This design was run with modified .lib files in place of the original ASAP7 PDK's. Gate delays, capacitances and power were changed (see the excerpt below), so these are not the results of the original ASAP7. The PDK's .lef, .gds and wire RC files are unchanged.

[src/rtl/ddr4_maint_read_sched_pkg.sv]
// rtl/ddr4_maint_read_sched_pkg.sv - widths, FSM states, maintenance target and idle-bundle helper
package ddr4_maint_read_sched_pkg;
  localparam int BG_WIDTH    = 2;
  localparam int BANK_WIDTH  = 2;
  localparam int COL_WIDTH   = 10;
  localparam int ROW_WIDTH   = 17;
  localparam int WDATA_WIDTH = 512;

  localparam int MAINT_PERIOD_DEF = 256;
  localparam int MAINT_LEAD_DEF   = 40;
  localparam int GAP_CYCLES_DEF   = 3;
  localparam int TRCD_CYCLES_DEF  = 5;
  localparam int RD_TIMEOUT_DEF   = 64;

  // Reserved target; user programs never address this bank.
  localparam int MAINT_BG   = 0;
  localparam int MAINT_BANK = 3;
  localparam int MAINT_ROW  = 0;
  localparam int MAINT_COL  = 0;

  typedef enum logic [2:0] {IDLE, RUN, GAP, ACT, TRCD, RD, WAIT} state_t;

  typedef struct packed {
    logic [3:0]               write, read, pre, act, refr, zq, nop, ap, half_bl, pall;
    logic [4*BG_WIDTH-1:0]    bg;
    logic [4*BANK_WIDTH-1:0]  bank;
    logic [4*COL_WIDTH-1:0]   col;
    logic [4*ROW_WIDTH-1:0]   row;
    logic [WDATA_WIDTH-1:0]   wdata;
  } bundle_t;

  function automatic bundle_t idle_bundle();
    bundle_t b;
    b = '0;
    b.nop = 4'hF;
    return b;
  endfunction
endpackage

[src/rtl/ddr4_maint_read_sched_interval_timer.sv]
// rtl/ddr4_maint_read_sched_interval_timer.sv - maintenance period counter, due flag, sticky violation
module ddr4_maint_read_sched_interval_timer import ddr4_maint_read_sched_pkg::*; #(
  parameter int MAINT_PERIOD = MAINT_PERIOD_DEF,
  parameter int MAINT_LEAD   = MAINT_LEAD_DEF
) (
  input  logic clk,
  input  logic rst,
  input  logic run,
  input  logic clear,
  input  logic timeout,
  output logic maint_due,
  output logic violation
);
  localparam int CW = $clog2(MAINT_PERIOD + 1);
  localparam logic [CW-1:0] LIMIT  = CW'(MAINT_PERIOD);
  localparam logic [CW-1:0] THRESH = CW'(MAINT_PERIOD - MAINT_LEAD);

  logic [CW-1:0] period_ctr;
  logic [CW-1:0] ctr_nxt;

  always_comb begin
    ctr_nxt = period_ctr;
    if (!run || clear)
      ctr_nxt = '0;
    else if (period_ctr != LIMIT)
      ctr_nxt = period_ctr + CW'(1);
  end

  // maint_due is computed from the next count so it lines up with period_ctr.
  always_ff @(posedge clk) begin
    if (rst) begin
      period_ctr <= '0;
      maint_due  <= 1'b0;
      violation  <= 1'b0;
    end else begin
      period_ctr <= ctr_nxt;
      maint_due  <= run && (ctr_nxt >= THRESH);
      if (timeout || (run && ctr_nxt == LIMIT))
        violation <= 1'b1;
    end
  end
endmodule

[src/rtl/ddr4_maint_read_sched.sv]
// rtl/ddr4_maint_read_sched.sv - bundle forwarder with periodic PHY maintenance read; MAINT_STATS_EN builds maint_count
module ddr4_maint_read_sched import ddr4_maint_read_sched_pkg::*; #(
  parameter int MAINT_PERIOD = MAINT_PERIOD_DEF,
  parameter int MAINT_LEAD   = MAINT_LEAD_DEF,
  parameter int GAP_CYCLES   = GAP_CYCLES_DEF,
  parameter int TRCD_CYCLES  = TRCD_CYCLES_DEF,
  parameter int RD_TIMEOUT   = RD_TIMEOUT_DEF
) (
  input  logic                     clk,
  input  logic                     rst,
  input  logic                     init_calib_complete,
  input  logic                     in_valid,
  output logic                     in_ready,
  input  logic [3:0]               in_write, in_read, in_pre, in_act, in_ref,
  input  logic [3:0]               in_zq, in_nop, in_ap, in_half_bl, in_pall,
  input  logic [4*BG_WIDTH-1:0]    in_bg,
  input  logic [4*BANK_WIDTH-1:0]  in_bank,
  input  logic [4*COL_WIDTH-1:0]   in_col,
  input  logic [4*ROW_WIDTH-1:0]   in_row,
  input  logic [WDATA_WIDTH-1:0]   in_wdata,
  output logic [3:0]               ddr_write, ddr_read, ddr_pre, ddr_act, ddr_ref,
  output logic [3:0]               ddr_zq, ddr_nop, ddr_ap, ddr_half_bl, ddr_pall,
  output logic [4*BG_WIDTH-1:0]    ddr_bg,
  output logic [4*BANK_WIDTH-1:0]  ddr_bank,
  output logic [4*COL_WIDTH-1:0]   ddr_col,
  output logic [4*ROW_WIDTH-1:0]   ddr_row,
  output logic [WDATA_WIDTH-1:0]   ddr_wdata,
  output logic                     ddr_maint_read,
  input  logic                     gt_data_ready,
  output logic                     maint_violation,
  output logic [15:0]              maint_count
);
  localparam int SW = 8;

  state_t        state, state_nxt;
  logic [SW-1:0] step_q, step_nxt;
  bundle_t       in_bundle, bundle_nxt, out_q;
  logic          maint_due, maint_read_nxt, timeout, done;

  assign in_bundle = '{write: in_write, read: in_read, pre: in_pre, act: in_act, refr: in_ref,
                       zq: in_zq, nop: in_nop, ap: in_ap, half_bl: in_half_bl, pall: in_pall,
                       bg: in_bg, bank: in_bank, col: in_col, row: in_row, wdata: in_wdata};

  assign in_ready = (state == RUN) && !maint_due;

  ddr4_maint_read_sched_interval_timer #(
    .MAINT_PERIOD(MAINT_PERIOD),
    .MAINT_LEAD  (MAINT_LEAD)
  ) u_timer (
    .clk      (clk),
    .rst      (rst),
    .run      (state != IDLE),
    .clear    (state == RD),
    .timeout  (timeout),
    .maint_due(maint_due),
    .violation(maint_violation)
  );

  always_comb begin
    state_nxt      = state;
    bundle_nxt     = idle_bundle();
    maint_read_nxt = 1'b0;
    timeout        = 1'b0;
    done           = 1'b0;
    case (state)
      IDLE: if (init_calib_complete) state_nxt = RUN;
      RUN: begin
        if (maint_due) state_nxt = GAP;
        else if (in_valid) bundle_nxt = in_bundle;
      end
      GAP: begin
        // The adapter registers ddr_maint_read, so it is raised one cycle before the read path.
        if (step_q == SW'(GAP_CYCLES - 1)) begin
          maint_read_nxt = 1'b1;
          state_nxt      = ACT;
        end
      end
      ACT: begin
        bundle_nxt.act                    = 4'b0001;
        bundle_nxt.nop                    = 4'b1110;
        bundle_nxt.bg[BG_WIDTH-1:0]       = BG_WIDTH'(MAINT_BG);
        bundle_nxt.bank[BANK_WIDTH-1:0]   = BANK_WIDTH'(MAINT_BANK);
        bundle_nxt.row[ROW_WIDTH-1:0]     = ROW_WIDTH'(MAINT_ROW);
        state_nxt                         = TRCD;
      end
      TRCD: if (step_q == SW'(TRCD_CYCLES - 2)) state_nxt = RD;
      RD: begin
        bundle_nxt.read                   = 4'b0001;
        bundle_nxt.ap                     = 4'b0001;
        bundle_nxt.nop                    = 4'b1110;
        bundle_nxt.bg[BG_WIDTH-1:0]       = BG_WIDTH'(MAINT_BG);
        bundle_nxt.bank[BANK_WIDTH-1:0]   = BANK_WIDTH'(MAINT_BANK);
        bundle_nxt.col[COL_WIDTH-1:0]     = COL_WIDTH'(MAINT_COL);
        state_nxt                         = WAIT;
      end
      WAIT: begin
        if (gt_data_ready) begin
          done      = 1'b1;
          state_nxt = RUN;
        end else if (step_q == SW'(RD_TIMEOUT - 1)) begin
          timeout   = 1'b1;
          state_nxt = RUN;
        end
      end
      default: state_nxt = IDLE;
    endcase
    step_nxt = (state_nxt != state) ? '0 : step_q + SW'(1);
  end

  always_ff @(posedge clk) begin
    if (rst) begin
      state          <= IDLE;
      step_q         <= '0;
      out_q          <= idle_bundle();
      ddr_maint_read <= 1'b0;
    end else begin
      state          <= state_nxt;
      step_q         <= step_nxt;
      out_q          <= bundle_nxt;
      ddr_maint_read <= maint_read_nxt;
    end
  end

  assign ddr_write   = out_q.write;
  assign ddr_read    = out_q.read;
  assign ddr_pre     = out_q.pre;
  assign ddr_act     = out_q.act;
  assign ddr_ref     = out_q.refr;
  assign ddr_zq      = out_q.zq;
  assign ddr_nop     = out_q.nop;
  assign ddr_ap      = out_q.ap;
  assign ddr_half_bl = out_q.half_bl;
  assign ddr_pall    = out_q.pall;
  assign ddr_bg      = out_q.bg;
  assign ddr_bank    = out_q.bank;
  assign ddr_col     = out_q.col;
  assign ddr_row     = out_q.row;
  assign ddr_wdata   = out_q.wdata;

`ifdef MAINT_STATS_EN
  logic [15:0] count_q;
  always_ff @(posedge clk) begin
    if (rst) count_q <= '0;
    else if (done && count_q != 16'hFFFF) count_q <= count_q + 16'd1;
  end
  assign maint_count = count_q;
`else
  logic unused_done;
  assign unused_done = done;
  assign maint_count = 16'h0;
`endif
endmodule
[config.mk]
export PLATFORM = asap7
export DESIGN_NAME = ddr4_maint_read_sched
export DESIGN_NICKNAME = d
export VERILOG_FILES = /design/src/rtl/ddr4_maint_read_sched_pkg.sv /design/src/rtl/ddr4_maint_read_sched_interval_timer.sv /design/src/rtl/ddr4_maint_read_sched.sv
export SDC_FILE = /design/constraint.sdc
export NUM_CORES = 1
export LEC_CHECK = 0
export BUFFER_PORTS_ARGS = -buffer_cell BUFx3_ASAP7_75t_R
export CORE_AREA = 1.5 1.5 45.2 45.4
export CORNER = TC
export CTS_CLUSTER_DIAMETER = 15
export DETAILED_ROUTE_END_ITERATION = 7
export DIE_AREA = 0 0 46.7 46.9
export REMOVE_ABC_BUFFERS = 1
export SYNTH_ARGS = -nofsm -noshare
export SYNTH_HDL_FRONTEND = slang
export SYNTH_HIERARCHICAL = 1
export SYNTH_MINIMUM_KEEP_SIZE = 0
export SYNTH_SLANG_ARGS = --single-unit
export TC_NLDM_LIB_FILES = /design/modified/asap7sc7p5t_AO_RVT_TT_nldm_211120.lib /design/modified/asap7sc7p5t_INVBUF_RVT_TT_nldm_220122.lib /design/modified/asap7sc7p5t_OA_RVT_TT_nldm_211120.lib /design/modified/asap7sc7p5t_SIMPLE_RVT_TT_nldm_211120.lib /design/modified/asap7sc7p5t_SEQ_RVT_TT_nldm_220123.lib
[constraint.sdc]
# times in ps, capacitances in fF
create_clock -name clk -period 244 [get_ports clk]
set_input_delay 12.2 -clock clk [delete_from_list [all_inputs] [get_ports clk]]
set_output_delay 12.2 -clock clk [all_outputs]
set_load 1 [all_outputs]
[asap7_excerpts/config.mk]
# Excerpt of asap7/config.mk
# The design's config.mk overrides what is set with ?=.
export DONT_USE_CELLS          = *x1p*_ASAP7* *xp*_ASAP7*
export DONT_USE_CELLS          += SDF* ICG*
export IO_PLACER_H             ?= M4
export IO_PLACER_V             ?= M5
export PLACE_DENSITY ?= 0.60
export MIN_ROUTING_LAYER       ?= M2
export MIN_CLK_ROUTING_LAYER   ?= M4
export MAX_ROUTING_LAYER       ?= M7
[asap7_excerpts/tech.lef]
# Excerpt of asap7/lef/asap7_tech_1x_201209.lef
LAYER M1
  TYPE ROUTING ;
  DIRECTION VERTICAL ;
  PITCH 0.036 ;
  WIDTH 0.018 ;
END M1
LAYER M2
  TYPE ROUTING ;
  DIRECTION HORIZONTAL ;
  WIDTH 0.018 ;
  PITCH 0.045 0.036 ;
END M2
LAYER M3
  TYPE ROUTING ;
  DIRECTION VERTICAL ;
  PITCH 0.036 ;
  WIDTH 0.018 ;
END M3
LAYER M4
  TYPE ROUTING ;
  DIRECTION HORIZONTAL ;
  PITCH 0.048 ;
  WIDTH 0.024 ;
END M4
LAYER M5
  TYPE ROUTING ;
  DIRECTION VERTICAL ;
  PITCH 0.048 ;
  WIDTH 0.024 ;
END M5
LAYER M6
  TYPE ROUTING ;
  DIRECTION HORIZONTAL ;
  PITCH 0.064 ;
  WIDTH 0.032 ;
END M6
LAYER M7
  TYPE ROUTING ;
  DIRECTION VERTICAL ;
  PITCH 0.064 ;
  WIDTH 0.032 ;
  TYPE ROUTING ;
  DIRECTION VERTICAL ;
END M7
# Excerpt of asap7/lef/asap7sc7p5t_28_R_1x_220121a.lef
SITE asap7sc7p5t
  CLASS CORE ;
  SIZE 0.054 BY 0.270 ;
END asap7sc7p5t
[asap7_excerpts/setRC.tcl]
# Excerpt of asap7/setRC.tcl
# kohm/um and fF/um, for estimates until the routed wires are extracted.
set_layer_rc -layer M2 -resistance 4.62311E-02 -capacitance 1.84542E-01
set_layer_rc -layer M3 -resistance 3.63251E-02 -capacitance 1.53955E-01
set_layer_rc -layer M4 -resistance 2.03083E-02 -capacitance 1.89434E-01
set_layer_rc -layer M5 -resistance 1.93005E-02 -capacitance 1.71593E-01
set_layer_rc -layer M6 -resistance 1.18619E-02 -capacitance 1.76146E-01
set_layer_rc -layer M7 -resistance 1.25311E-02 -capacitance 1.47030E-01
set_wire_rc -signal -resistance 3.23151E-02 -capacitance 1.73323E-01
set_wire_rc -clock -resistance 5.13971E-02 -capacitance 1.44549E-01
[asap7_excerpts/modified/cells.lib]
/* Modified .lib (not the original ASAP7 values) */
/* An excerpt, not the whole library; the values are the modified ones that the flow read. Cells:
   for some kinds of gate, the type with the most instances after synthesis of run 1. It also covers
   part of the worst setup path after synthesis of run 1. Delay tables are given for some arcs of
   that path, cut to the rows and columns near its slews and loads. The other tables are samples,
   cut to their first index points. Units and nominal conditions, the same in each file, are given
   once. Everything else is left out. */
/* /design/modified/asap7sc7p5t_AO_RVT_TT_nldm_211120.lib (modified) */
library (asap7sc7p5t_AO_RVT_TT_nldm_211120) {
  delay_model : table_lookup;
  capacitive_load_unit (1,ff);
  leakage_power_unit : "1pW";
  time_unit : "1ps";
  voltage_unit : "1V";
  nom_voltage : 0.7;
  lu_table_template (delay_template_7x7_x1) {
    variable_1 : input_net_transition;
    variable_2 : total_output_net_capacitance;
  }
  cell (AO21x1_ASAP7_75t_R) {
    area : 0.08748;
    leakage_power () {
      value : 137.106;
    }
    pin (Y) {
      direction : output;
      function : "(A1 * A2) + (B)";
      max_capacitance : 46.08;
      timing () {
        related_pin : "A1";
        timing_sense : positive_unate;
        timing_type : combinational;
        cell_rise (delay_template_7x7_x1) {
          index_1 ("5, 10");
          index_2 ("0.72, 1.44, 2.88");
          values ( \
            "13.1262, 15.7026, 20.3841", \
            "13.9984, 16.5735, 21.2507" \
          );
        }
      }
    }
    pin (A1) {
      direction : input;
      capacitance : 0.467061;
      rise_capacitance : 0.467061;
      fall_capacitance : 0.459882;
    }
    pin (A2) {
      direction : input;
      capacitance : 0.478817;
      rise_capacitance : 0.478817;
      fall_capacitance : 0.478472;
    }
    pin (B) {
      direction : input;
      capacitance : 0.479419;
      rise_capacitance : 0.474188;
      fall_capacitance : 0.479419;
    }
  }
}
/* /design/modified/asap7sc7p5t_INVBUF_RVT_TT_nldm_220122.lib (modified) */
library (asap7sc7p5t_INVBUF_RVT_TT_nldm_211120) {
  lu_table_template (delay_template_7x7_x1) {
    variable_1 : input_net_transition;
    variable_2 : total_output_net_capacitance;
  }
  power_lut_template (power_template_7x7_x1) {
    variable_1 : input_transition_time;
    variable_2 : total_output_net_capacitance;
  }
  cell (BUFx2_ASAP7_75t_R) {
    area : 0.0729;
    leakage_power () {
      value : 96.8625;
    }
    pin (Y) {
      direction : output;
      function : "A";
      max_capacitance : 92.16;
    }
    pin (A) {
      direction : input;
      capacitance : 0.464823;
      rise_capacitance : 0.464823;
      fall_capacitance : 0.46478;
    }
  }
  cell (BUFx3_ASAP7_75t_R) {
    area : 0.08748;
    pin (Y) {
      direction : output;
      function : "A";
      max_capacitance : 92.16;
      timing () {
        related_pin : "A";
        timing_sense : positive_unate;
        timing_type : combinational;
        cell_fall (delay_template_7x7_x1) {
          index_1 ("10, 20");
          index_2 ("1.44, 2.88");
          values ( \
            "13.933, 15.6305", \
            "16.7371, 18.4197" \
          );
        }
      }
    }
    pin (A) {
      direction : input;
      capacitance : 0.547743;
      rise_capacitance : 0.547743;
      fall_capacitance : 0.547722;
    }
  }
  cell (INVx1_ASAP7_75t_R) {
    area : 0.04374;
    leakage_power () {
      value : 43.485;
    }
    pin (Y) {
      direction : output;
      function : "!A";
      max_capacitance : 46.08;
      timing () {
        related_pin : "A";
        timing_sense : negative_unate;
        timing_type : combinational;
        cell_rise (delay_template_7x7_x1) {
          index_1 ("5, 10, 20");
          index_2 ("0.72, 1.44, 2.88");
          values ( \
            "6.63086, 9.4476, 14.9525", \
            "8.35139, 11.1513, 16.6204", \
            "11.1295, 14.6579, 20.318" \
          );
        }
      }
      internal_power () {
        related_pin : "A";
        rise_power (power_template_7x7_x1) {
          index_1 ("5, 10, 20");
          index_2 ("0.72, 1.44, 2.88");
          values ( \
            "0.127655, 0.130995, 0.133251", \
            "0.122049, 0.1252, 0.126165", \
            "0.120083, 0.122075, 0.126035" \
          );
        }
      }
    }
    pin (A) {
      direction : input;
      capacitance : 0.508341;
      rise_capacitance : 0.508341;
      fall_capacitance : 0.508111;
    }
  }
}
/* /design/modified/asap7sc7p5t_OA_RVT_TT_nldm_211120.lib (modified) */
library (asap7sc7p5t_OA_RVT_TT_nldm_211120) {
  lu_table_template (delay_template_7x7_x1) {
    variable_1 : input_net_transition;
    variable_2 : total_output_net_capacitance;
  }
  cell (OA211x2_ASAP7_75t_R) {
    area : 0.11664;
    leakage_power () {
      value : 148.939;
    }
    pin (Y) {
      direction : output;
      function : "(A1 * B * C) + (A2 * B * C)";
      max_capacitance : 92.16;
      timing () {
        related_pin : "A2";
        timing_sense : positive_unate;
        timing_type : combinational;
        cell_fall (delay_template_7x7_x1) {
          index_1 ("10, 20, 40");
          index_2 ("1.44, 2.88");
          values ( \
            "36.5046, 40.8986", \
            "39.7308, 44.1199", \
            "47.1239, 51.4587" \
          );
        }
      }
    }
    pin (A1) {
      direction : input;
      capacitance : 0.380712;
      rise_capacitance : 0.376836;
      fall_capacitance : 0.380712;
    }
    pin (A2) {
      direction : input;
      capacitance : 0.403188;
      rise_capacitance : 0.402988;
      fall_capacitance : 0.403188;
    }
    pin (B) {
      direction : input;
      capacitance : 0.307173;
      rise_capacitance : 0.307173;
      fall_capacitance : 0.302288;
    }
    pin (C) {
      direction : input;
      capacitance : 0.315474;
      rise_capacitance : 0.315474;
      fall_capacitance : 0.308768;
    }
  }
}
/* /design/modified/asap7sc7p5t_SIMPLE_RVT_TT_nldm_211120.lib (modified) */
library (asap7sc7p5t_SIMPLE_RVT_TT_nldm_211120) {
  lu_table_template (delay_template_7x7_x1) {
    variable_1 : input_net_transition;
    variable_2 : total_output_net_capacitance;
  }
  power_lut_template (power_template_7x7_x1) {
    variable_1 : input_transition_time;
    variable_2 : total_output_net_capacitance;
  }
  cell (AND2x2_ASAP7_75t_R) {
    area : 0.08748;
    leakage_power () {
      value : 182.739;
    }
    pin (Y) {
      direction : output;
      function : "(A * B)";
      max_capacitance : 92.16;
      internal_power () {
        related_pin : "B";
        rise_power (power_template_7x7_x1) {
          index_1 ("5, 10, 20");
          index_2 ("1.44, 2.88");
          values ( \
            "0.241634, 0.252573", \
            "0.236967, 0.247786", \
            "0.22856, 0.234839" \
          );
        }
      }
    }
    pin (A) {
      direction : input;
      capacitance : 0.420494;
      rise_capacitance : 0.420494;
      fall_capacitance : 0.40899;
    }
    pin (B) {
      direction : input;
      capacitance : 0.4579;
      rise_capacitance : 0.457642;
      fall_capacitance : 0.4579;
    }
  }
  cell (AND3x2_ASAP7_75t_R) {
    area : 0.10206;
    pin (Y) {
      direction : output;
      function : "(A * B * C)";
      max_capacitance : 92.16;
      timing () {
        related_pin : "C";
        timing_sense : positive_unate;
        timing_type : combinational;
        cell_fall (delay_template_7x7_x1) {
          index_1 ("10, 20");
          index_2 ("1.44, 2.88, 5.76");
          values ( \
            "14.0319, 16.1639, 19.8755", \
            "16.7253, 18.8499, 22.591" \
          );
        }
      }
    }
    pin (A) {
      direction : input;
      capacitance : 0.513698;
      rise_capacitance : 0.512574;
      fall_capacitance : 0.513698;
    }
    pin (B) {
      direction : input;
      capacitance : 0.4792;
      rise_capacitance : 0.4792;
      fall_capacitance : 0.469251;
    }
    pin (C) {
      direction : input;
      capacitance : 0.508179;
      rise_capacitance : 0.508179;
      fall_capacitance : 0.497523;
    }
  }
  cell (NAND2x1_ASAP7_75t_R) {
    area : 0.08748;
    leakage_power () {
      value : 58.3907;
    }
    pin (Y) {
      direction : output;
      function : "(!A) + (!B)";
      max_capacitance : 46.08;
      timing () {
        related_pin : "A";
        timing_sense : negative_unate;
        timing_type : combinational;
        cell_rise (delay_template_7x7_x1) {
          index_1 ("5, 10, 20");
          index_2 ("0.72, 1.44, 2.88");
          values ( \
            "7.05643, 9.07208, 13.0035", \
            "8.2229, 10.3047, 14.223", \
            "10.7105, 12.7531, 16.7199" \
          );
        }
      }
    }
    pin (A) {
      direction : input;
      capacitance : 0.81195;
      rise_capacitance : 0.81195;
      fall_capacitance : 0.782256;
    }
    pin (B) {
      direction : input;
      capacitance : 0.812071;
      rise_capacitance : 0.810851;
      fall_capacitance : 0.812071;
    }
  }
  cell (NOR2x1_ASAP7_75t_R) {
    area : 0.08748;
    leakage_power () {
      value : 63.1884;
    }
    pin (Y) {
      direction : output;
      function : "(!A * !B)";
      max_capacitance : 46.08;
      timing () {
        related_pin : "A";
        timing_sense : negative_unate;
        timing_type : combinational;
        cell_rise (delay_template_7x7_x1) {
          index_1 ("5, 10");
          index_2 ("0.72, 1.44, 2.88");
          values ( \
            "8.45149, 11.0064, 16.0395", \
            "9.82071, 12.3957, 17.455" \
          );
        }
      }
    }
    pin (A) {
      direction : input;
      capacitance : 1.02139;
      rise_capacitance : 0.983018;
      fall_capacitance : 1.02139;
    }
    pin (B) {
      direction : input;
      capacitance : 1.03752;
      rise_capacitance : 1.03752;
      fall_capacitance : 1.035;
    }
  }
  cell (OR3x1_ASAP7_75t_R) {
    area : 0.08748;
    leakage_power () {
      value : 69.1505;
    }
    pin (Y) {
      direction : output;
      function : "(A) + (B) + (C)";
      max_capacitance : 46.08;
    }
    pin (A) {
      direction : input;
      capacitance : 0.550103;
      rise_capacitance : 0.550103;
      fall_capacitance : 0.548153;
    }
    pin (B) {
      direction : input;
      capacitance : 0.514348;
      rise_capacitance : 0.503821;
      fall_capacitance : 0.514348;
    }
    pin (C) {
      direction : input;
      capacitance : 0.514614;
      rise_capacitance : 0.503105;
      fall_capacitance : 0.514614;
    }
  }
  cell (OR4x1_ASAP7_75t_R) {
    area : 0.10206;
    pin (Y) {
      direction : output;
      function : "(A) + (B) + (C) + (D)";
      max_capacitance : 46.08;
      timing () {
        related_pin : "B";
        timing_sense : positive_unate;
        timing_type : combinational;
        cell_fall (delay_template_7x7_x1) {
          index_1 ("20, 40, 80");
          index_2 ("1.44, 2.88");
          values ( \
            "31.2032, 36.1489", \
            "34.6733, 39.6495", \
            "40.2463, 45.3672" \
          );
        }
      }
      timing () {
        related_pin : "C";
        timing_sense : positive_unate;
        timing_type : combinational;
        cell_fall (delay_template_7x7_x1) {
          index_1 ("10, 20");
          index_2 ("0.72, 1.44, 2.88, 5.76");
          values ( \
            "27.7666, 30.8196, 35.7747, 44.0507", \
            "29.2828, 32.3472, 37.2889, 45.5728" \
          );
        }
      }
    }
    pin (A) {
      direction : input;
      capacitance : 0.554443;
      rise_capacitance : 0.554443;
      fall_capacitance : 0.551023;
    }
    pin (B) {
      direction : input;
      capacitance : 0.513225;
      rise_capacitance : 0.503199;
      fall_capacitance : 0.513225;
    }
    pin (C) {
      direction : input;
      capacitance : 0.509433;
      rise_capacitance : 0.499437;
      fall_capacitance : 0.509433;
    }
    pin (D) {
      direction : input;
      capacitance : 0.527526;
      rise_capacitance : 0.515957;
      fall_capacitance : 0.527526;
    }
  }
  cell (TIELOx1_ASAP7_75t_R) {
    area : 0.04374;
    leakage_power () {
      value : 1.42381;
    }
    pin (L) {
      direction : output;
      function : "0";
    }
  }
  cell (XOR2x2_ASAP7_75t_R) {
    area : 0.16038;
    leakage_power () {
      value : 169.899;
    }
    pin (Y) {
      direction : output;
      function : "(A * !B) + (!A * B)";
      max_capacitance : 92.16;
      timing () {
        related_pin : "A";
        timing_sense : positive_unate;
        timing_type : combinational;
        when : "!B";
        cell_rise (delay_template_7x7_x1) {
          index_1 ("5, 10");
          index_2 ("1.44, 2.88, 5.76");
          values ( \
            "22.1734, 25.9339, 32.3788", \
            "23.3346, 27.0925, 33.5373" \
          );
        }
      }
    }
    pin (A) {
      direction : input;
      capacitance : 0.966879;
      rise_capacitance : 0.881104;
      fall_capacitance : 0.966879;
    }
    pin (B) {
      direction : input;
      capacitance : 1.02063;
      rise_capacitance : 1.02063;
      fall_capacitance : 1.01255;
    }
  }
}
/* /design/modified/asap7sc7p5t_SEQ_RVT_TT_nldm_220123.lib (modified) */
library (asap7sc7p5t_SEQ_RVT_TT_nldm_220123) {
  lu_table_template (delay_template_7x7) {
    variable_1 : input_net_transition;
    variable_2 : total_output_net_capacitance;
  }
  power_lut_template (passive_power_template_7x1) {
    variable_1 : input_transition_time;
  }
  cell (DFFHQNx1_ASAP7_75t_R) {
    area : 0.2916;
    leakage_power () {
      value : 172.303;
    }
    pin (QN) {
      direction : output;
      function : "IQN";
      max_capacitance : 46.08;
      timing () {
        related_pin : "CLK";
        timing_sense : non_unate;
        timing_type : rising_edge;
        cell_fall (delay_template_7x7) {
          index_1 ("5, 10");
          index_2 ("2.88, 5.76");
          values ( \
            "48.3348, 58.5244", \
            "49.7601, 59.95" \
          );
        }
      }
    }
    pin (CLK) {
      direction : input;
      capacitance : 0.493725;
      rise_capacitance : 0.493446;
      fall_capacitance : 0.493725;
      internal_power () {
        when : "(!D * !QN)";
        fall_power (passive_power_template_7x1) {
          index_1 ("5, 10, 20");
          values ( \
            "0.981261, 0.975393, 0.965305" \
          );
        }
      }
    }
    pin (D) {
      direction : input;
      capacitance : 0.581175;
      rise_capacitance : 0.581175;
      fall_capacitance : 0.577934;
    }
    ff (IQN,IQNN) {
      clocked_on : "CLK";
      next_state : "!D";
    }
  }
}
The following results are with the modified .lib, not the original.
# --- Word-level counts from Yosys, hierarchy flattened ---
# Index checks and enable logic that the tools add are counted.
op_classes:
  n_addsub: 2
  magnitude_cmp: 1
  eq_ne: 12
  muxes: 20
  n_bitwise: 3
  n_reduce_logical: 13
op_table:
  columns: ["cell", "count"]
  rows:
  - ["$mux 672", 2]
  - ["$pmux 4 s2", 4]
  - ["$pmux 3 s7", 1]
  - ["$mux 3", 6]
  - ["$mux 9", 2]
  - ["$eq 8x2->1 const B", 2]
  - ["$add 9x1->9 const B", 1]
  - ["$eq 3x3->1 const B", 3]
  - ["$eq 9x9->1 const B", 1]
  - ["$ge 9x8->1 const B", 1]
  - ["$ne 9x9->1 const B", 1]
  - ["$add 8x1->8 const B", 1]
  - ["$eq 8x6->1 const B", 1]
  - ["$eq 3x2->1 const B", 2]
  - ["$reduce_or 2->1", 3]
  - ["$mux 1", 4]
  - ["$pmux 2 s2", 1]
  - ["$reduce_or 4->1", 1]
  - ["$eq 3x1->1 const B", 1]
  - ["$logic_and 1x1->1", 3]
  - ["$logic_not 3->1", 1]
  - ["$ne 3x3->1", 1]
  - ["$not 1->1", 3]
  - ["$reduce_bool 3->1", 1]
  - ["other kinds (2)", 4]
totals:
  regBits: 699
  in_bits: 681
  out_inout_bits: 695
  elab_cells: 73

# --- Logic depth before layout (Yosys ltp) ---
# Gate-level depths: netlist of run 1.
depth:
  word_depth: 7
  depth_mapped: 8
  depth_no_buf: 7

# --- By module ---
# Netlist of run 1, hierarchy kept.
by_module_without_submodules:
  columns: ["mod", "instances", "cells_each", "area_per_inst_um2", "seq_area_each_um2"]
  rows:
  - ["ddr4_maint_read_sched", 1, 2217, 304.124, 200.621]
  - ["ddr4_maint_read_sched_interval_timer", 1, 59, 7.902, 3.208]

# --- Worst setup path before layout of run 1 ---
# No wires, ideal clock.
synth_path:
  path_type: "reg2reg"
  startpoint: "register step_q[1]"
  endpoint: "register step_q[0]"
  setup_ps: 3.9
  arrival_time_ps: 222.9
  path_slack_ps: 17.3
  stages_incl_launch_ff: 7
  path_buffers: 1
  synth_period_minus_slack_ps: 226.7
  cell_sequence: "DFFHQNx1 -> OR4x1 -> OR4x1 -> OA211x2 -> AND3x2 -> OA211x2 -> BUFx3"
synth_via:
  elab_chain_len: 6
  word_cells_on_any_way: 10
synth_rtl:
  columns: ["element", "line_no", "rtl"]
  rows:
  - ["start: declaration", "ddr4_maint_read_sched.sv:36", "logic [SW-1:0] step_q, step_nxt;"]
  - ["start signal: assignment", "ddr4_maint_read_sched.sv:118", "step_q <= step_nxt;"]
  - ["$eq 8x6->1", "ddr4_maint_read_sched.sv:100", "end else if (step_q == SW'(RD_TIMEOUT - 1)) begin"]
  - ["$mux 3", "ddr4_maint_read_sched.sv:100", null]
  - ["$mux 3", "ddr4_maint_read_sched.sv:97", "if (gt_data_ready) begin"]
  - ["$pmux 3 s7 (*)", "ddr4_maint_read_sched.sv:65", "case (state)"]
  - ["$ne 3x3->1 (*)", "ddr4_maint_read_sched.sv:107", "step_nxt = (state_nxt != state) ? '0 : step_q + SW'(1);"]
  - ["$reduce_or 2->1 (no source line) (*)", null, null]
# Mark *: on every way between the ends. The rest lies on a longest branch, timed or not.
# A chain may end at the register's enable or synchronous reset.

# --- Worst setup path in the final report of run 1 ---
layout_path:
  startpoint: "register state[0]"
  endpoint: "register out_q, in the netlist ddr_wdata[445]"
layout_via:
  elab_chain_len: 3
layout_rtl:
  columns: ["element", "line_no", "rtl"]
  rows:
  - ["start: declaration", "ddr4_maint_read_sched.sv:35", "state_t state, state_nxt;"]
  - ["start signal: assignment", "ddr4_maint_read_sched.sv:117", "state <= state_nxt;"]
  - ["$eq 3x1->1", "ddr4_maint_read_sched.sv:65", null]
  - ["$not 1->1 (no source line)", null, null]
  - ["$reduce_or 4->1 (no source line)", null, null]
  - ["end signal: assignment", "ddr4_maint_read_sched.sv:114", "out_q <= idle_bundle();"]
  - ["end signal: assignment", "ddr4_maint_read_sched.sv:119", "out_q <= bundle_nxt;"]
  - ["end: declaration", "ddr4_maint_read_sched.sv:37", "bundle_t in_bundle, bundle_nxt, out_q;"]
# Every way passes these cells.

# --- The excerpt's cells in the synthesized netlist of run 1 ---
synth_cells_by_type:
  columns: ["lib_cell", "count", "total_area_um2"]
  rows:
  - ["DFFHQNx1", 699, 203.828]
  - ["INVx1", 695, 30.399]
  - ["AND2x2", 671, 58.699]
  - ["BUFx2", 95, 6.926]
  - ["OR3x1", 12, 1.050]
  - ["OA211x2", 9, 1.050]
  - ["AO21x1", 9, 0.787]
  - ["BUFx3", 8, 0.700]
  - ["XOR2x2", 7, 1.123]
  - ["NAND2x1", 6, 0.525]
  - ["OR4x1", 5, 0.510]
  - ["NOR2x1", 5, 0.437]
  - ["AND3x2", 1, 0.102]
  - ["TIELOx1", 1, 0.044]
  - ["types not in the excerpt (15)", 53, 5.847]
  - ["total", 2276, 312.027]

# --- Worst setup path after synthesis of run 1, arc by arc ---
# No wires, ideal clock.
synth_launch:
  path_type: "reg2reg"
  launch_clock_arrival_ps: 0.0
synth_path_arcs:
  columns: ["lib_cell", "pins", "edge_in_out", "in_slew_ps", "fanout", "load_cap_fF", "arc_delay_ps"]
  rows:
  - ["DFFHQNx1", "CLK to QN", "rise to fall", 0.0, 5, 3.58, 49.4]
  - ["OR4x1", "B to Y", "fall to fall", 32.3, 3, 2.01, 35.3]
  - ["OR4x1", "C to Y", "fall to fall", 17.3, 4, 1.87, 33.4]
  - ["OA211x2", "A2 to Y", "fall to fall", 16.6, 2, 1.31, 38.2]
  - ["AND3x2", "C to Y", "fall to fall", 16.8, 8, 3.28, 18.5]
  - ["OA211x2", "A2 to Y", "fall to fall", 10.8, 1, 0.55, 34.0]
  - ["BUFx3", "A to Y", "fall to fall", 13.9, 1, 0.58, 14.0]
synth_capture:
  arrival_time_ps: 222.9
  required_ps: 240.1
  path_slack_ps: 17.3

The following results are with the modified .lib, not the original.
==> flow_metrics.env, run 1 <==
export IMPL_status="finished, violations left"
export IMPL_violations="negative hold slack"
export IMPL_endpoint="ddr_wdata[445]"
export IMPL_cts_buffers=49
export IMPL_io_pins=1376
export IMPL_ys_ff_latch=699
export IMPL_core_area_sq_mm=0.00191
export IMPL_worst_setup_path_start_kind="register"
export IMPL_dp_cells=3994
export IMPL_finalSetupViolCount=0
export IMPL_yosysTopAreaCell="DFFHQNx1"
export IMPL_clkTransAtPathRegs_ps=12
export IMPL_synthToLayoutAreaGrowth_pct=92.3
export IMPL_min_period_ps=232
export IMPL_post_synth_top_area_fraction_pct=65.3
export IMPL_clock_sinks=699
export IMPL_reg2reg_slack_ps=12
export IMPL_fmax_ghz=4.31
export IMPL_finalMaxSlewViolations=0
export IMPL_syn_area_per_cell_sq_um=0.137
export IMPL_drt_iter0_drc=416
export IMPL_hold_class="in2reg"
export IMPL_nets=6127
export IMPL_seq_area_frac_synth_pct=65.3
export IMPL_cts_htree_levels=2
export IMPL_initial_core_util_pct=16.3
export IMPL_synth_area_sq_um=312
export IMPL_cpMaxStageDelayCell="DFFHQNx1"
export IMPL_clkPwrFrac_pct=39.0
export IMPL_yosys_warnings=33
export IMPL_synth_cells=2276
export IMPL_critical_path_class="reg2reg"
export IMPL_vdd_drop_max_v=0.0174
export IMPL_drive_gt1_share_pct=72.9
export IMPL_cp_data_arrival_time_ps=283
export IMPL_seqCellArea_sq_um=204
export IMPL_synth_cell_types=29
export IMPL_dp_hpwl_um=14800
export IMPL_clockBufferDepth=3
export IMPL_relSlewSlack_pct=76.7
export IMPL_yosys_most_used_dff="DFFHQNx1"
export IMPL_grt_pass1_vias=26800
export IMPL_clk_latency_ps=67
export IMPL_end_kind="register"
export IMPL_drt_antenna_violating_nets=0
export IMPL_rows=162
export IMPL_netlist_top_cells_area="DFFHQNx1 (65%), AND2x2 (19%), INVx1 (9.7%), BUFx2 (2.2%), AND3x1 (0.36%)"
export IMPL_crit_start="state[0]"
export IMPL_cts_tree="done"
export IMPL_die_area_sq_mm=0.00219
export IMPL_hold_viol_final=493
export IMPL_grt_max_degree=65
export IMPL_layout_common_cells="BUFx2 (1802), BUFx3 (1393), DFFHQNx1 (699)"
export IMPL_vias=32100
export IMPL_crit_path_cell_trace="BUFx6f -> OR3x2 -> NOR2x2 -> BUFx6f -> BUFx6f -> AND2x2 -> BUFx2"
export IMPL_timing_rr_start="state[0]"
export IMPL_synthArstFlopShare_pct=0
export IMPL_pwr_share_comb_pct=9.3
export IMPL_diodes=0
export IMPL_fillers=8334
export IMPL_setup_ws_ps=11.9
export IMPL_power_density_mw_per_mm2=19200
export IMPL_p_sw_share_pct=14.2
export IMPL_overflow=0
export IMPL_max_stage_delay_ps=47
export IMPL_p_switching_w=0.00163
export IMPL_multi_input_area_sq_um=71.2
export IMPL_post_route_period_util_pct=95.1
export IMPL_p_int_w=0.00987
export IMPL_dp_slack_ps=8.13
export IMPL_required_ps=295
export IMPL_leakagePower_nw=563
export IMPL_total_power_w=0.0115
export IMPL_clock_skew_ps=6.83
export IMPL_final_cells=5888
export IMPL_remaining_drc_errors=0
export IMPL_seqPwrFrac_pct=51.7
export IMPL_die_h_um=46.9
export IMPL_whs_ps=-38.8
export IMPL_max_slew_worst_pin_slew_ps=74.5
export IMPL_grt_util_all_layers_pct=9.05
export IMPL_final_core_util_pct=31.4
export IMPL_grt_pass1_wl_um=22000
export IMPL_wl_per_cell_um=3.06
export IMPL_die_w_um=46.7
export IMPL_root_buffer="BUFx16f"
export IMPL_avgViaCountPerCell=5.45
export IMPL_portBuffers=1359
export IMPL_maxCapViolations=0
export IMPL_routed_wl_um=18000
export IMPL_crit_top_cell="BUFx6f"
export IMPL_layout_commonest_cell="BUFx2"
export IMPL_finalWeightedCongestion=0.639
export IMPL_reg2reg_depth=7
export IMPL_firstDrtPassIters=4
export IMPL_cp_max_fo=64
export IMPL_r2r_end="ddr_wdata[445]"
[final cells by class]
cell class	instances	area share [%]
clock inverters	36	0.831
inverters	695	5.07
repair buffers	3209	42.6
multi-input cells	776	11.9
well taps	406	1.97
clock buffers	51	3.62
flip-flops and latches	699	34.0
tie cells	16	0.117
[routing by layer]
metal / share of wire [%] / wire, um / GRT usage [%] / vias up
M5: 9.3 / 1680 / 5.83 / 0
M1: - / - / - / 12500
M4: 16 / 2970 / 8.10 / 877
M2: 32 / 5710 / 15.4 / 16100
M3: 42 / 7660 / 15.9 / 2590
M6: 0 / 0 / 0 / 0
M7: 0 / 0 / 0 / -
[synthesized netlist by cell type, types with 6 or more instances]
cell type    n
DFFHQNx1   699
INVx1      695
AND2x2     671
BUFx2       95
AND3x1      13
OR3x1       12
AND4x1      10
AO21x1       9
OA211x2      9
BUFx3        8
XOR2x2       7
NAND2x1      6
OA21x2       6
[flip-flops by register name, indices dropped and copies added (netlist names), 8 cells and up]
signal and flops:
ddr_bg 8, step_q 8, u_timer/period_ctr 9, ddr_wdata 512, ddr_row 68, ddr_bank 8
ddr_col 40
[power by group through the flow]
stage | Sequential, W | Clock [W] | Combinational, W
2_1_floorplan | 0.00610 | 0 | 0.000141
6_report | 0.00595 | 0.00449 | 0.00106
3_5_place_dp | 0.00610 | 0 | 0.000534
4_1_cts | 0.00596 | 0.00452 | 0.000771
5_1_grt | 0.00594 | 0.00462 | 0.00110
3_3_place_gp | 0.00610 | 0 | 0.000535
[cells by family after synthesis]
group,synth area share [%]
buffers and inverters,12.3
and+or+nand+nor,20.7
DFF,65.3
AOI/OAI and AO/OA,1.20
xor gates and xnor gates,0.519
other,0.0140
[timing repair]
action	CTS	global route
hold buffers	818	984
hold endpoints to repair	688	688
resized for setup	0	29
endpoints found under the setup margin	0	197
setup buffers	0	4
[worst max-delay path, delay by kind of cell (launching register included)]
| family | cells | cell delay, ps |
|---|---|---|
| and+or+nand+nor | 3 | 67 |
| buffers and inverters | 4 | 83 |
| DFF | 1 | 47 |
[how the worst min path moves through the flow]
| stage | startpoint | endpoint | slack (ps) | cells after the start |
|---|---|---|---|---|
| 2_1_floorplan | rst | state[0] | 8 | 1 |
| 5_1_grt | in_wdata[43] | ddr_wdata[43] | -45 | 2 |
| 4_1_cts | in_wdata[26] | ddr_wdata[26] | -53 | 2 |
| 3_3_place_gp | in_wdata[402] | ddr_wdata[402] | 27 | 2 |
| 3_5_place_dp | in_wdata[464] | ddr_wdata[464] | 27 | 2 |
| 6_report | in_wdata[5] | ddr_wdata[5] | -39 | 2 |
[stage by stage]
step | TNS [ps] | cell area, sq um | hold slack, ps
finish | 0 | 600 | -38.8
detailed placement | 0 | 440 | 27.4
global placement | 0 | 440 | 27.3
floorplan | -744663 | 305 | 7.56
CTS | 0 | 526 | -53.3
global route | -0.904 | 600 | -44.7
Power figures use the tool's default switching activity.
==> run 2, diff against run 1 <==
Settings changed: ABC_AREA from default to 1, CORE_AREA 1.5 1.5 45.2 45.4 to 1.5 1.5 45.8 46, DIE_AREA 0 0 46.7 46.9 to 0 0 47.3 47.5.
Clock period 244 ps to 200 ps, I/O delays scaled along.
The following results are with the modified .lib, not the original.
==> run 2 against run 1 <==
Compared with the run above:
- the run ends with negative hold slack, negative setup slack unresolved
- via count increased by 13%
- area after synthesis increased by 11%
- final cell count increased by 3.9%
==> flow_metrics.env, run 2 <==
export IMPL_diodes=0
export IMPL_violations="negative hold slack, negative setup slack"
export IMPL_vdd_drop_max_v=0.00942
export IMPL_final_cells=6117
export IMPL_use_m2_pct=18.3
export IMPL_yosysMostFrequentCell="INVx1"
export IMPL_finalSetupViolCount=617
export IMPL_rows=164
export IMPL_place_area_sq_um=473
export IMPL_worst_setup_path_start_kind="register"
export IMPL_yosys_most_used_dff="DFFHQNx1"
export IMPL_power_density_mw_per_mm2=23000
export IMPL_wl_per_cell_um=3.30
export IMPL_dp_hpwl_um=16100
export IMPL_critical_path_class="reg2reg"
export IMPL_max_slew_worst_pin_slew_ps=78.7
export IMPL_whs_ps=-24.9
export IMPL_grt_util_all_layers_pct=9.65
export IMPL_ys_ff_latch=699
export IMPL_synth_cells=2398
export IMPL_netlist_top_cells_area="DFFHQNx1 (59%), AND3x1 (12%), AND3x4 (9.2%), INVx1 (9.0%), BUFx2 (2.1%)"
export IMPL_tns_ps=-5485
export IMPL_cts_tree="done"
export IMPL_clock_sinks=699
export IMPL_grtUsagem4_pct=6.95
export IMPL_overflow=0
export IMPL_hold_viol_final=512
export IMPL_gr_usage_m3_pct=17.5
export IMPL_post_route_period_util_pct=109
export IMPL_yosys_warnings=33
export IMPL_clock_skew_ps=8.68
export IMPL_required_ps=254
export IMPL_die_w_um=47.3
export IMPL_grt_max_degree=62
export IMPL_layout_common_cells="BUFx2 (1869), BUFx3 (1419), INVx1 (710)"
export IMPL_hold_class="in2reg"
export IMPL_clkTransAtPathRegs_ps=14
export IMPL_syn_area_per_cell_sq_um=0.144
export IMPL_grt_pass1_vias=29600
export IMPL_routed_wl_um=20200
export IMPL_stdcell_area_sq_um=648
export IMPL_portBuffers=1359
export IMPL_drt_iter0_drc=680
export IMPL_rsz0062_at_grt="true"
export IMPL_die_h_um=47.5
export IMPL_clockBufferDepth=3
export IMPL_seq_area_frac_synth_pct=59.1
export IMPL_synth_cell_types=31
export IMPL_cts_buffers=49
export IMPL_drive_gt1_share_pct=64.7
export IMPL_clk_latency_ps=68
export IMPL_cp_max_fo=14
export IMPL_setup_ws_ps=-18.8
export IMPL_relSlewSlack_pct=75.4
export IMPL_nets=6352
export IMPL_end_kind="register"
export IMPL_dp_cells=4123
export IMPL_finalWeightedCongestion=0.653
export IMPL_min_period_ps=219
export IMPL_cts_htree_levels=2
export IMPL_synth_cells_most_frequent="INVx1 (708), DFFHQNx1 (699), AND3x1 (493)"
export IMPL_root_buffer="BUFx16f"
export IMPL_finalMaxSlewViolations=0
export IMPL_largest_reg_flops=512
export IMPL_remaining_drc_errors=0
export IMPL_leakagePower_nw=548
export IMPL_layout_commonest_cell="BUFx2"
export IMPL_firstDrtPassIters=4
export IMPL_yosysTopAreaCell="DFFHQNx1"
export IMPL_die_area_sq_mm=0.00225
export IMPL_maxCapViolations=0
export IMPL_drt_antenna_violating_nets=0
export IMPL_status="finished, violations left"
export IMPL_synthToLayoutAreaGrowth_pct=87.7
export IMPL_fmax_ghz=4.57
export IMPL_vias=36100
export IMPL_synthArstFlopShare_pct=0
export IMPL_core_area_sq_mm=0.00196
export IMPL_avgViaCountPerCell=5.90
export IMPL_final_core_util_pct=33.0
export IMPL_io_pins=1376
export IMPL_post_synth_top_area_fraction_pct=59.1
export IMPL_cp_data_arrival_time_ps=273
export IMPL_busiest_layer="M2"
export IMPL_initial_core_util_pct=17.6
export IMPL_grt_pass1_wl_um=24200
export IMPL_synth_area_sq_um=345
==> run 2: worst max-delay path: stages (launching register included) <==
cell and delay, ps:
DFFHQNx1 50, INVx4 9, BUFx6f 12, OR3x2 33, INVx11 14, BUFx12f 16, BUFx4f 20, BUFx6f 16
AND3x1 18
==> run 2: routing by layer <==
metal	wire length (um)	vias to the layer above
M1	-	13600
M2	6790	18600
M3	8910	2902
M4	2840	957
M5	1650	4
M6	0	0
M7	0	-
==> run 2: stage by stage <==
step / total power (W) / setup slack [ps]
after floorplan: 0.00798 / -702
after global placement: 0.00872 / -10.2
after detailed placement: 0.00872 / -12.2
after CTS: 0.0144 / -16.5
after global routing: 0.0151 / -25.1
final: 0.0149 / -18.8
==> run 2: worst paths after layout <==
check / start / cells past startpoint / to / slack [ps]
min: in_wdata[237] / 4 / ddr_wdata[237] / -25
max: state[2] / 8 / ddr_wdata[214] / -19
min reg2reg: u_timer/violation / 3 / u_timer/violation / 57
max reg2reg: state[2] / 8 / ddr_wdata[214] / -19
==> run 2: power by group <==
| part | switching (W) | total [W] | internal (W) |
|---|---|---|---|
| sequential | 0.0000379 | 0.00740 | 0.00736 |
| combinational | 0.000587 | 0.00211 | 0.00153 |
| clock | 0.00173 | 0.00540 | 0.00366 |
| total | 0.00236 | 0.0149 | 0.0126 |
==> run 2: kinds of logic (layout without fill, tap and decap cells) <==
logic type / count (synthesis) / after routing / share of synthesized area, %
AO/OA/AOI/OAI: 22 / 22 / 0.693
flip-flops: 699 / 699 / 59.1
AND/OR/NAND/NOR: 777 / 777 / 25.8
XOR/XNOR: 6 / 6 / 0.279
buffers and inverters: 893 / 4186 / 14.2
other: 1 / 16 / 0.0127
==> run 2: layout make-up <==
cell class | count | area [sq um]
multi-input cells | 805 | 94.3
inverters | 724 | 32.2
fillers | 8109 | 1310
well taps | 411 | 12.0
clock buffers | 49 | 20.8
flip-flops and latches | 699 | 204
repair buffers | 3376 | 278
tie cells | 16 | 0.700
clock inverters | 37 | 5.92
==> run 2: timing repair <==
action	in CTS	in global routing
pin swaps	7	7
hold buffers	848	1021
gates resized for setup	104	17
gates cloned	16	2
setup buffers	13	10
setup endpoints to repair	326	654
hold endpoints to repair	698	692
